### config.mk
export PLATFORM = asap7
export DESIGN_NAME = eb_acc_dump
export DESIGN_NICKNAME = d
export VERILOG_FILES = /design/src/rtl/eb_acc_dump.sv
export SDC_FILE = /design/constraint.sdc
export NUM_CORES = 1
export LEC_CHECK = 0
export BUFFER_PORTS_ARGS = -buffer_cell BUFx2_ASAP7_75t_R
export CORE_ASPECT_RATIO = 1.5
export CORE_MARGIN = 2.5
export CORE_UTILIZATION = 50
export CORNER = TC
export DETAILED_ROUTE_END_ITERATION = 8
export PLACE_DENSITY = 0.81
export SLEW_MARGIN = 20
export SYNTH_ARGS = -nofsm -noshare
export SYNTH_HDL_FRONTEND = slang
export SYNTH_SLANG_ARGS = --single-unit
### constraint.sdc
# times in ps, capacitances in fF
create_clock -name clk -period 480 [get_ports clk]
set_input_delay 0 -clock clk [delete_from_list [all_inputs] [get_ports clk]]
set_output_delay 0 -clock clk [all_outputs]
set_load 3 [all_outputs]
### src/rtl/eb_acc_dump.sv
// eb_acc_dump: elastic integrate-and-dump decimator (sum of LEN samples per output); EB_ACC_DUMP_LAST_EN adds t0_last/i0_last
module eb_acc_dump #(
    parameter int WIDTH = 8,
    parameter int LEN = 4,
    localparam int OWIDTH = WIDTH + $clog2(LEN)
) (
    input  logic                     clk,
    input  logic                     reset_n,
    input  logic signed [WIDTH-1:0]  t0_data,
    input  logic                     t0_valid,
    output logic                     t0_ready,
`ifdef EB_ACC_DUMP_LAST_EN
    input  logic                     t0_last,
    output logic                     i0_last,
`endif
    output logic signed [OWIDTH-1:0] i0_data,
    output logic                     i0_valid,
    input  logic                     i0_ready
);
    localparam int CW = (LEN > 1) ? $clog2(LEN) : 1;
    logic [CW-1:0] cnt_q, cnt_d;
    logic signed [OWIDTH-1:0] acc_q, acc_d, data_q, data_d, sum;
    logic valid_q, valid_d, t0_acc, done, cnt_end;
    assign cnt_end = cnt_q == CW'(LEN - 1);
    assign sum = acc_q + OWIDTH'(t0_data);
    assign t0_acc = t0_valid & t0_ready;
    assign i0_data = data_q;
    assign i0_valid = valid_q;
`ifdef EB_ACC_DUMP_LAST_EN
    logic last_q, last_d;
    assign t0_ready = (~cnt_end & ~(t0_valid & t0_last)) | ~valid_q | i0_ready;
    assign done = t0_acc & (cnt_end | t0_last);
    assign last_d = done ? t0_last : last_q;
    assign i0_last = last_q;
`else
    assign t0_ready = ~cnt_end | ~valid_q | i0_ready;
    assign done = t0_acc & cnt_end;
`endif
    // accumulate non-final samples; on completion load the sum, which may overlap a pop
    always_comb begin
        acc_d = acc_q;
        cnt_d = cnt_q;
        data_d = data_q;
        valid_d = valid_q;
        if (done) begin
            data_d = sum;
            acc_d = '0;
            cnt_d = '0;
            valid_d = 1'b1;
        end else begin
            if (t0_acc) begin
                acc_d = sum;
                cnt_d = cnt_q + CW'(1);
            end
            if (valid_q & i0_ready) valid_d = 1'b0;
        end
    end
    // state registers, reset discards any partial sum and pending output
    always_ff @(posedge clk or negedge reset_n) begin
        if (!reset_n) begin
            acc_q <= '0;
            cnt_q <= '0;
            data_q <= '0;
            valid_q <= 1'b0;
`ifdef EB_ACC_DUMP_LAST_EN
            last_q <= 1'b0;
`endif
        end else begin
            acc_q <= acc_d;
            cnt_q <= cnt_d;
            data_q <= data_d;
            valid_q <= valid_d;
`ifdef EB_ACC_DUMP_LAST_EN
            last_q <= last_d;
`endif
        end
    end
endmodule

==> impl_metrics.py, run 1 <==
metrics = {
    "synthesis": {
        "syn_area_um2": 24.20,
        "ys_seq_area_frac": 0.3602,
        "yosysTopAreaCell": "DFFASRHQNx1",
        "ys_top_cells_by_count": "29 x INVx1, 23 x DFFASRHQNx1, 16 x AO21x1",
        "synth-simple-area-share": 0.1687,
        "synth_compound_area_frac": 0.2416,
        "ys_seq_elements": 23,
        "synth_comb_area_leader": "compound AO/OA/AOI/OAI gates",
        "yosysWarningCount": 1,
        "ys_async_sr_fraction": 1.000,
        "synth_xor_xnor_area_share": 0.1199,
        "synth_top_area_share": 0.3602,
        "synth_cell_types": 34,
        "yosysMostFrequentCell": "INVx1",
        "synthFlopType": "DFFASRHQNx1",
        "synth_cells": 179,
        "synth_fa_ha_area_frac": 0.03012,
        "synth_area_leaders": "DFFASRHQNx1 36%, XNOR2x2 9.9%, AO21x1 5.8%",
        "syn_avg_cell_area_um2": 0.1352,
    },
    "layout": {
        "drive_gt1_frac": 0.3846,
        "final_area_um2": 29.29,
        "seqCellArea_um2": 8.719,
        "multi_input_area_um2": 13.56,
        "antenna_cells": 0,
        "final_nets": 248,
        "final_cells": 294,
        "fillCellCount": 264,
        "area_growth_pct": 21.02,
    },
    "clock_network": {
        "cts_setup_buffers": 0,
        "ctsHoldBuffers": 13,
        "cts_max_level": 1,
        "cts-buffers-inserted": 3,
        "clkLatencyLatePin_ps": 50,
        "clockBufferDepth": 2,
        "cts-root-buf": "BUFx2",
        "cts_tree": "built",
        "cts_resized": 0,
        "cts.sinks": 23,
        "clkTransAtPathRegs_ps": 43,
    },
    "floorplanning": {
        "die_w_um": 10.68,
        "die-area_um2": 144.4,
        "row_count": 30,
        "design.core.area_um2": 45.49,
        "start_util": 0.5321,
        "dieHeight_um": 13.52,
        "io_pins": 24,
    },
    "status": {
        "status": "completed",
    },
    "placed_design": {
        "dp.cells": 277,
        "place_hpwl_um": 387.1,
        "globalplace.congestion": 0.5126,
        "placed_area_um2": 28.04,
        "portBuffers": 23,
    },
    "worst_hold_path": {
        "hold_class": "primary input to asynchronous set/reset pin",
    },
    "timing": {
        "finalSetupViolCount": 0,
        "rsz0062_at_grt": "false",
        "worst_pin_slew_ps": 121.6,
        "clock_skew_ps": 5.352,
        "slew_violations": 0,
        "hold_slack_ps": 2.744,
        "period_needed_ps": 334.4,
        "period_share": 0.6967,
        "max_freq_mhz": 2990,
        "hold_viol_final": 0,
        "tns_ps": 0,
        "max-slew-margin-rel": 0.6201,
    },
    "drt": {
        "routed_via_density": 5.881,
        "ant_nets": 0,
        "drc": 0,
        "vias": 1729,
        "wl_per_cell_um": 1.643,
        "drtIter0Drc": 45,
        "wl_m3_um": 282,
        "drt_first_pass_iters": 3,
        "wl_m2_um": 146,
        "route.m4.wl_um": 38,
        "dr.max_layer_used": "M5",
        "drt_wl_total_um": 483,
    },
    "critical_path": {
        "path_max_fanout": 4,
        "cp-start-kind": "flip-flop",
        "critPathCaptureType": "flip-flop",
        "worstPathArrival_ps": 372,
        "critPathRequiredTime_ps": 518,
        "critical_path_class": "flip-flop to flip-flop",
        "rrSetupSlack_ps": 146,
    },
    "pwr": {
        "leakagePower_nw": 17.98,
        "power_density_nw_per_um2": 13350,
        "peakVddDrop_mv": 5.444,
        "total_power_mw": 0.3911,
    },
    "grt": {
        "grt_pass1_wl_um": 786,
        "overflow": 0,
        "grt_usage": 0.04173,
        "grt_max_degree": 24,
        "grt_pass1_vias": 1708,
    },
    "flow_run": {
        "drv_cap": 0,
    },
}
-- cell usage in the layout (no fill, tap or decap) --
cell type	count
AOI211x1	2
AND4x1	1
FAx1	1
AND3x1	6
OAI21x1	8
AOI22x1	2
AO22x1	3
AND5x1	1
INVx1	29
AO31x2	1
OR4x1	2
OA21x2	8
INVx4	1
OA211x2	2
INVx2	1
XNOR2x2	15
NAND2x1	12
BUFx2	39
AND2x2	13
XOR2x2	2
AO221x1	3
NOR3x1	1
XOR2x1	1
NOR2x1	3
AO21x1	16
OR3x1	4
AO32x1	1
OAI22x1	2
TIEHIx1	23
OA222x2	1
AO222x2	1
OR2x2	2
DFFASRHQNx1	23
MAJx2	4
-- cell families after synthesis --
kind of cell,Yosys count
compound gates,50
xor+xnor,18
fa+ha+maj,5
buf+inv,37
flops,23
other cells,1
simple gates,45
-- final cells by class --
cell class,count,share of cell area
multi-input cells,118,0.4629
tie cells,23,0.03435
inverters,30,0.04530
clock buffers,3,0.007466
clock inverters,1,0.002987
well taps,60,0.05973
repair buffers,36,0.08960
flip-flops and latches,23,0.2977
-- worst paths after layout --
kind                               to        from  depth (start not counted)
max                        i0_data[8]    acc_q[0]                         10
min                        i0_data[9]     reset_n                          4
max reg2reg                i0_data[8]    acc_q[0]                         10
min reg2reg                i0_data[8]  i0_data[8]                          2
max in group asynchronous    acc_q[0]     reset_n                          4
min in group clk             acc_q[8]    t0_valid                          4
-- where the power goes --
| part | leakage [nW] | total [mW] | internal, mW | switching, mW |
|---|---|---|---|---|
| logic | 13.7 | 0.240 | 0.125 | 0.115 |
| registers | 3.99 | 0.125 | 0.0951 | 0.0297 |
| clock network | 0.307 | 0.0260 | 0.00755 | 0.0184 |
| total | 18.0 | 0.391 | 0.228 | 0.163 |
-- worst max-delay path, stage by stage (launching register included) --
cell and delay, ps:
DFFASRHQNx1 77, INVx1 19, AND2x2 26, FAx1 29
INVx1 17, MAJx2 30, MAJx2 31, AO221x1 32
XNOR2x2 32, NOR2x1 11, AO21x1 19
-- flip-flops by register name, summed over array words and instances, names as in the netlist --
signal and cells:
acc_q 10, i0_data 10, i0_valid 1, cnt_q 2
-- per-stage QoR --
stage	utilization	setup slack (ps)
floorplan	-	166.0
global placement	0.6163	156.0
detailed placement	0.6163	148.9
CTS	0.6439	145.8
global route	0.6439	132.5
finish	0.6439	145.6
-- layer usage --
layer  global-route usage  up-vias
M7                      0        -
M6                      0        0
M5               0.009500        0
M4                0.01553       17
M3                 0.1043       86
M2                0.06834      945
M1                      -      681
(Power assumes the default switching activity.)
==> inputs of run 2 (changes only) <==
--- a/config.mk
+++ b/config.mk
@@ -5,13 +5,14 @@
 export SDC_FILE = /design/constraint.sdc
 export NUM_CORES = 1
 export LEC_CHECK = 0
+export ABC_AREA = 1
 export BUFFER_PORTS_ARGS = -buffer_cell BUFx2_ASAP7_75t_R
 export CORE_ASPECT_RATIO = 1.5
 export CORE_MARGIN = 2.5
 export CORE_UTILIZATION = 50
 export CORNER = TC
 export DETAILED_ROUTE_END_ITERATION = 8
-export PLACE_DENSITY = 0.81
+export PLACE_DENSITY = 0.82
 export SLEW_MARGIN = 20
 export SYNTH_ARGS = -nofsm -noshare
 export SYNTH_HDL_FRONTEND = slang
==> constraint.sdc (replaced) <==
# times in ps, capacitances in fF
create_clock -name clk -period 310 [get_ports clk]
set_input_delay 0 -clock clk [delete_from_list [all_inputs] [get_ports clk]]
set_output_delay 0 -clock clk [all_outputs]
set_load 3 [all_outputs]
==> run 2 against run 1 <==
Area after synthesis down 10%. First-iteration DRC count down 71%. Clock power rose by 48%. Register-to-register slack worse by 120 ps. Non-clock buffer count down 4. Cell area down 9.6%. Fmax increased by 16%. Largest cell class unchanged. Die area down 6.1%. Critical endpoint is now acc_q[8].
==> impl_metrics.py, run 2 <==
metrics = {
    "status": {
        "status": "completed",
    },
    "synthesis": {
        "ys_async_sr_fraction": 1.000,
        "synth_area_leaders": "DFFASRHQNx1 40%, NOR2x1 6.9%, XNOR2x2 6.7%",
        "ys_seq_area_frac": 0.4022,
        "syn_avg_cell_area_um2": 0.1399,
        "yosysTopAreaCell": "DFFASRHQNx1",
        "synthFlopType": "DFFASRHQNx1",
        "synth_cells": 155,
        "syn_area_um2": 21.68,
        "ys_top_cells_by_count": "30 x INVx1, 23 x DFFASRHQNx1, 17 x NOR2x1",
        "ys_seq_elements": 23,
        "yosysMostFrequentCell": "INVx1",
        "yosysWarningCount": 1,
        "synth_cell_types": 25,
        "synth_top_area_share": 0.4022,
    },
    "pwr": {
        "intPower_mw": 0.3172,
        "leakagePower_nw": 15.74,
        "seq_power_share": 0.315,
        "power_frac_comb": 0.615,
        "netSwitchingFraction": 0.4280,
        "p_clk_frac": 0.069,
        "peakVddDrop_mv": 7.562,
        "power_density_nw_per_um2": 20950,
        "p_switching_mw": 0.2373,
    },
    "critical_path": {
        "worstPathArrival_ps": 317,
        "rrSetupSlack_ps": 22,
        "critPathRequiredTime_ps": 339,
        "critPathCaptureType": "flip-flop",
        "cp-start-kind": "flip-flop",
        "endpoint": "acc_q[8]",
        "crit_start": "acc_q[0]",
        "critical_path_class": "flip-flop to flip-flop",
        "reg2reg_to": "acc_q[8]",
        "r2r-start": "acc_q[0]",
        "r2r_cells": 11,
        "path_max_fanout": 3,
    },
    "timing": {
        "slew_violations": 0,
        "max-slew-margin-rel": 0.6947,
        "tns_ps": 0,
        "hold_slack_ps": 3.429,
        "period_share": 0.9277,
        "worst_pin_slew_ps": 97.70,
        "fin_ws_ps": 22.42,
        "rsz0062_at_grt": "false",
        "finalSetupViolCount": 0,
        "hold_viol_final": 0,
        "max_freq_mhz": 3477,
        "period_needed_ps": 287.6,
        "clock_skew_ps": 4.569,
    },
    "clock_network": {
        "clockBufferDepth": 2,
        "cts.sinks": 23,
        "cts_setup_buffers": 0,
        "clkLatencyLatePin_ps": 48,
        "cts_tree": "built",
        "cts-root-buf": "BUFx2",
        "ctsHoldBuffers": 8,
        "cts-buffers-inserted": 3,
        "clkTransAtPathRegs_ps": 38,
        "cts_resized": 0,
        "cts_max_level": 1,
    },
    "layout": {
        "final_core_util": 0.6390,
        "final_cell_mix": "35 x BUFx2, 30 x INVx1, 23 x DFFASRHQNx1, 23 x TIEHIx1, 17 x NOR2x1",
        "area_growth_pct": 22.13,
        "antenna_cells": 0,
        "final_area_um2": 26.48,
        "final_nets": 224,
        "drive_gt1_frac": 0.3190,
        "fillCellCount": 239,
        "layout_commonest_cell": "BUFx2",
    },
    "grt": {
        "grt_usage": 0.03476,
        "grt_pass1_vias": 1374,
        "overflow": 0,
        "grt_pass1_wl_um": 622,
        "grt_max_degree": 24,
    },
    "drt": {
        "drc": 0,
        "drt_first_pass_iters": 3,
        "routed_via_density": 4.985,
        "vias": 1336,
        "ant_nets": 0,
        "wl_per_cell_um": 1.366,
        "drtIter0Drc": 13,
        "drt_wl_total_um": 366,
    },
    "worst_hold_path": {
        "hold_class": "primary input to flip-flop",
    },
    "floorplanning": {
        "row_count": 29,
        "die-area_um2": 135.6,
        "design.core.area_um2": 41.44,
        "io_pins": 24,
        "dieHeight_um": 13.06,
        "die_w_um": 10.38,
        "start_util": 0.5232,
    },
    "placed_design": {
        "pre_cts_slack_ps": 24.02,
        "globalplace.congestion": 0.5135,
        "portBuffers": 23,
        "place_hpwl_um": 312.7,
        "placed_area_um2": 25.60,
    },
    "flow_run": {
        "drv_cap": 0,
    },
}
==> run 2: critical path, cell delays in order (launching register included) <==
cell	delay, ps
DFFASRHQNx1	70
INVx1	19
NAND2x1	14
INVx1	15
FAx1	18
INVx1	19
NAND2x1	12
AOI21x1	21
NAND2x1	14
OAI21x1	15
XNOR2x2	39
OAI21x1	13
==> run 2: layout make-up <==
type                    instances  area, um2  area share
multi-input cells              96      10.96      0.4141
flip-flops and latches         23      8.719      0.3293
repair buffers                 32      2.347     0.08866
well taps                      58      1.691     0.06388
inverters                      32      1.458     0.05507
tie cells                      23      1.006     0.03800
clock buffers                   4     0.2916     0.01101
==> run 2: logic make-up (layout without fill, tap and decap cells) <==
group | count (synthesis) | in the layout | synth area share
xor+xnor | 17 | 17 | 0.1264
flops | 23 | 23 | 0.4022
simple gates | 40 | 40 | 0.1735
fa+ha+maj | 2 | 2 | 0.01547
other cells | 1 | 23 | 0.002017
compound gates | 37 | 37 | 0.1903
buf+inv | 35 | 68 | 0.09011
==> run 2: worst min-delay path by stage <==
stage	start	endpoint	slack (ps)	cells past startpoint
final	t0_data[1]	acc_q[1]	3	4
after global routing	t0_data[1]	acc_q[1]	3	4
after CTS	t0_valid	acc_q[9]	3	5
after detailed placement	reset_n	acc_q[0]	19	1
after global placement	reset_n	acc_q[0]	19	1
after floorplan	reset_n	acc_q[0]	-21	0
==> run 2: power groups by stage <==
stage	Combinational, mW	Clock [mW]	Sequential, mW
after floorplan	0.296	0	0.175
after global placement	0.337	0	0.178
after detailed placement	0.341	0	0.178
after CTS	0.345	0.0393	0.175
after global routing	0.361	0.0418	0.178
final	0.341	0.0385	0.175
==> run 2: metal layers <==
layer,vias to the layer above,global-route usage,routed length (um)
M7,-,0,0
M6,0,0,0
M5,0,0.01359,18
M4,11,0.01636,29
M3,44,0.07651,191
M2,723,0.06157,127
M1,558,-,-
==> run 2: stage by stage <==
step,instances,total power [mW]
after global routing,268,0.5808
final,268,0.5546
after global placement,256,0.5150
after CTS,268,0.5595
after detailed placement,256,0.5191
after floorplan,177,0.4714
==> inputs of run 3 (changes only) <==
==> config.mk (replaced) <==
export PLATFORM = asap7
export DESIGN_NAME = eb_acc_dump
export DESIGN_NICKNAME = d
export VERILOG_FILES = /design/src/rtl/eb_acc_dump.sv
export SDC_FILE = /design/constraint.sdc
export NUM_CORES = 1
export LEC_CHECK = 0
export BUFFER_PORTS_ARGS = -buffer_cell BUFx2_ASAP7_75t_R
export CORE_ASPECT_RATIO = 1.5
export CORE_MARGIN = 2.5
export CORE_UTILIZATION = 50
export CORNER = TC
export DETAILED_ROUTE_END_ITERATION = 8
export PLACE_DENSITY = 0.81
export SLEW_MARGIN = 30
export SYNTH_ARGS = -nofsm -noshare
export SYNTH_HDL_FRONTEND = slang
export SYNTH_SLANG_ARGS = --single-unit
==> run 3 against run 2 <==
The flow now finishes with violations (negative setup slack). Routed wire length increased by 33%. Fmax decreased by 8.0%. Clock power increased by 7.0%. First-iteration DRC count increased by 120%. Hold slack got worse by 2.6 ps. Via count increased by 31%. Final cell count increased by 14%.
==> impl_metrics.py, run 3 (synthesized netlist as in run 1, its figures left out) <==
metrics = {
    "status": {
        "status": "finished with violations",
        "violations": "negative setup slack",
    },
    "clock_network": {
        "cts-buffers-inserted": 3,
        "cts_tree": "built",
        "clockBufferDepth": 2,
        "cts_max_level": 1,
        "cts.sinks": 23,
        "clkLatencyLatePin_ps": 51,
        "clkTransAtPathRegs_ps": 43,
        "cts-root-buf": "BUFx2",
    },
    "timing": {
        "period_needed_ps": 312.6,
        "fin_ws_ps": -2.647,
        "hold_viol_final": 0,
        "period_share": 1.009,
        "slew_violations": 0,
        "max_freq_mhz": 3198,
        "hold_slack_ps": 0.7810,
        "worst_pin_slew_ps": 98.28,
        "rsz0062_at_grt": "true",
        "max-slew-margin-rel": 0.6929,
        "finalSetupViolCount": 1,
        "clock_skew_ps": 4.958,
    },
    "drt": {
        "wl_per_cell_um": 1.590,
        "routed_via_density": 5.728,
        "drc": 0,
        "ant_nets": 0,
        "vias": 1747,
        "drt_wl_total_um": 485,
        "drt_first_pass_iters": 3,
        "drtIter0Drc": 29,
    },
    "critical_path": {
        "path_common_cell": "MAJx2",
        "critPathRequiredTime_ps": 346,
        "critical_path_class": "flip-flop to flip-flop",
        "cpPeakStageDelay_ps": 83,
        "critPathCaptureType": "flip-flop",
        "cpMaxStageDelayCell": "DFFASRHQNx1",
        "cp_cell_sequence": "INVx2 > FAx1 > INVx1 > MAJx2 > MAJx2 > AO221x1 > XNOR2x2 > NOR2x1 > AO21x1",
        "rrSetupSlack_ps": -3,
        "cp-start-kind": "flip-flop",
        "path_max_fanout": 5,
        "worstPathArrival_ps": 349,
    },
    "layout": {
        "area_growth_pct": 25.36,
        "final_nets": 259,
        "final_cell_mix": "39 x BUFx2, 27 x INVx1, 23 x DFFASRHQNx1, 23 x TIEHIx1, 16 x AO21x1",
        "drive_gt1_frac": 0.4204,
        "antenna_cells": 0,
        "final_core_util": 0.6670,
        "layout_commonest_cell": "BUFx2",
        "fillCellCount": 258,
    },
    "pwr": {
        "power_density_nw_per_um2": 20930,
        "leakagePower_nw": 19.58,
        "total_power_mw": 0.6349,
        "peakVddDrop_mv": 9.815,
    },
    "floorplanning": {
        "die_w_um": 10.68,
        "die-area_um2": 144.4,
        "design.core.area_um2": 45.49,
        "dieHeight_um": 13.52,
        "io_pins": 24,
        "row_count": 30,
        "start_util": 0.5321,
    },
    "placed_design": {
        "pre_cts_slack_ps": -5.983,
        "place_hpwl_um": 390.8,
        "globalplace.congestion": 0.5055,
        "portBuffers": 23,
    },
    "grt": {
        "grt_max_degree": 24,
        "grt_pass1_wl_um": 778,
        "overflow": 0,
        "grt_pass1_vias": 1649,
        "grt_usage": 0.04169,
    },
    "worst_hold_path": {
        "hold_class": "primary input to asynchronous set/reset pin",
    },
    "flow_run": {
        "drv_cap": 0,
    },
}
## run 3: final timing paths
check                           startpoint         end  cells past startpoint
min in group clk                  t0_valid    acc_q[8]                      4
worst min register to register  i0_data[3]  i0_data[3]                      2
worst max-delay path              acc_q[1]  i0_data[8]                      9
max in group asynchronous          reset_n    acc_q[5]                      4
worst max register to register    acc_q[1]  i0_data[8]                      9
worst min-delay path               reset_n    cnt_q[0]                      4
## run 3: worst max-delay path, delay by kind of cell (launching register included)
kind,cells,cell delay (ps)
AOI/OAI and AO/OA,2,48
xor gates and xnor gates,1,30
adders and majority gates,3,91
buffers and inverters,2,34
DFF,1,83
and+or+nand+nor,1,11
## run 3: repair_timing
item,4_1_cts,5_1_grt
cloned,0,0
pin swaps,1,2
setup buffers,1,2
setup endpoints to repair,6,8
hold endpoints to repair,31,0
resized for setup,1,2
hold buffers,13,0
## run 3: report_power, final
part	internal [mW]	switching (mW)
combinational	0.216	0.193
sequential	0.147	0.0381
clock	0.0117	0.0295
## run 3: metal layers
metal,routed length [um],vias up,GRT usage
M7,0,-,0
M2,153,957,0.07312
M4,30,18,0.01186
M5,16,0,0.01229
M3,284,68,0.1008
M6,0,0,0
M1,-,704,-
## run 3: cell type report
cell class                 instances  area [um2]  share of cell area
timing repair buffer              47       3.587              0.1182
tie                               23       1.006             0.03316
clock buffer                       3      0.2187            0.007208
sequential                        23       8.719              0.2874
multi-input combinational        118       13.62              0.4488
tap                               60       1.750             0.05766
clock inverter                     1     0.08748            0.002883
inverter                          30       1.356             0.04469
## run 3: metrics by stage
stage	cell area (um2)	setup TNS, ps	std cells
6_report	30.34	-2.647	305
5_1_grt	30.34	-16.07	305
4_1_cts	30.09	-4.341	303
3_5_place_dp	28.74	-5.983	285
3_3_place_gp	28.74	0	285
2_1_floorplan	25.17	-3.569	201
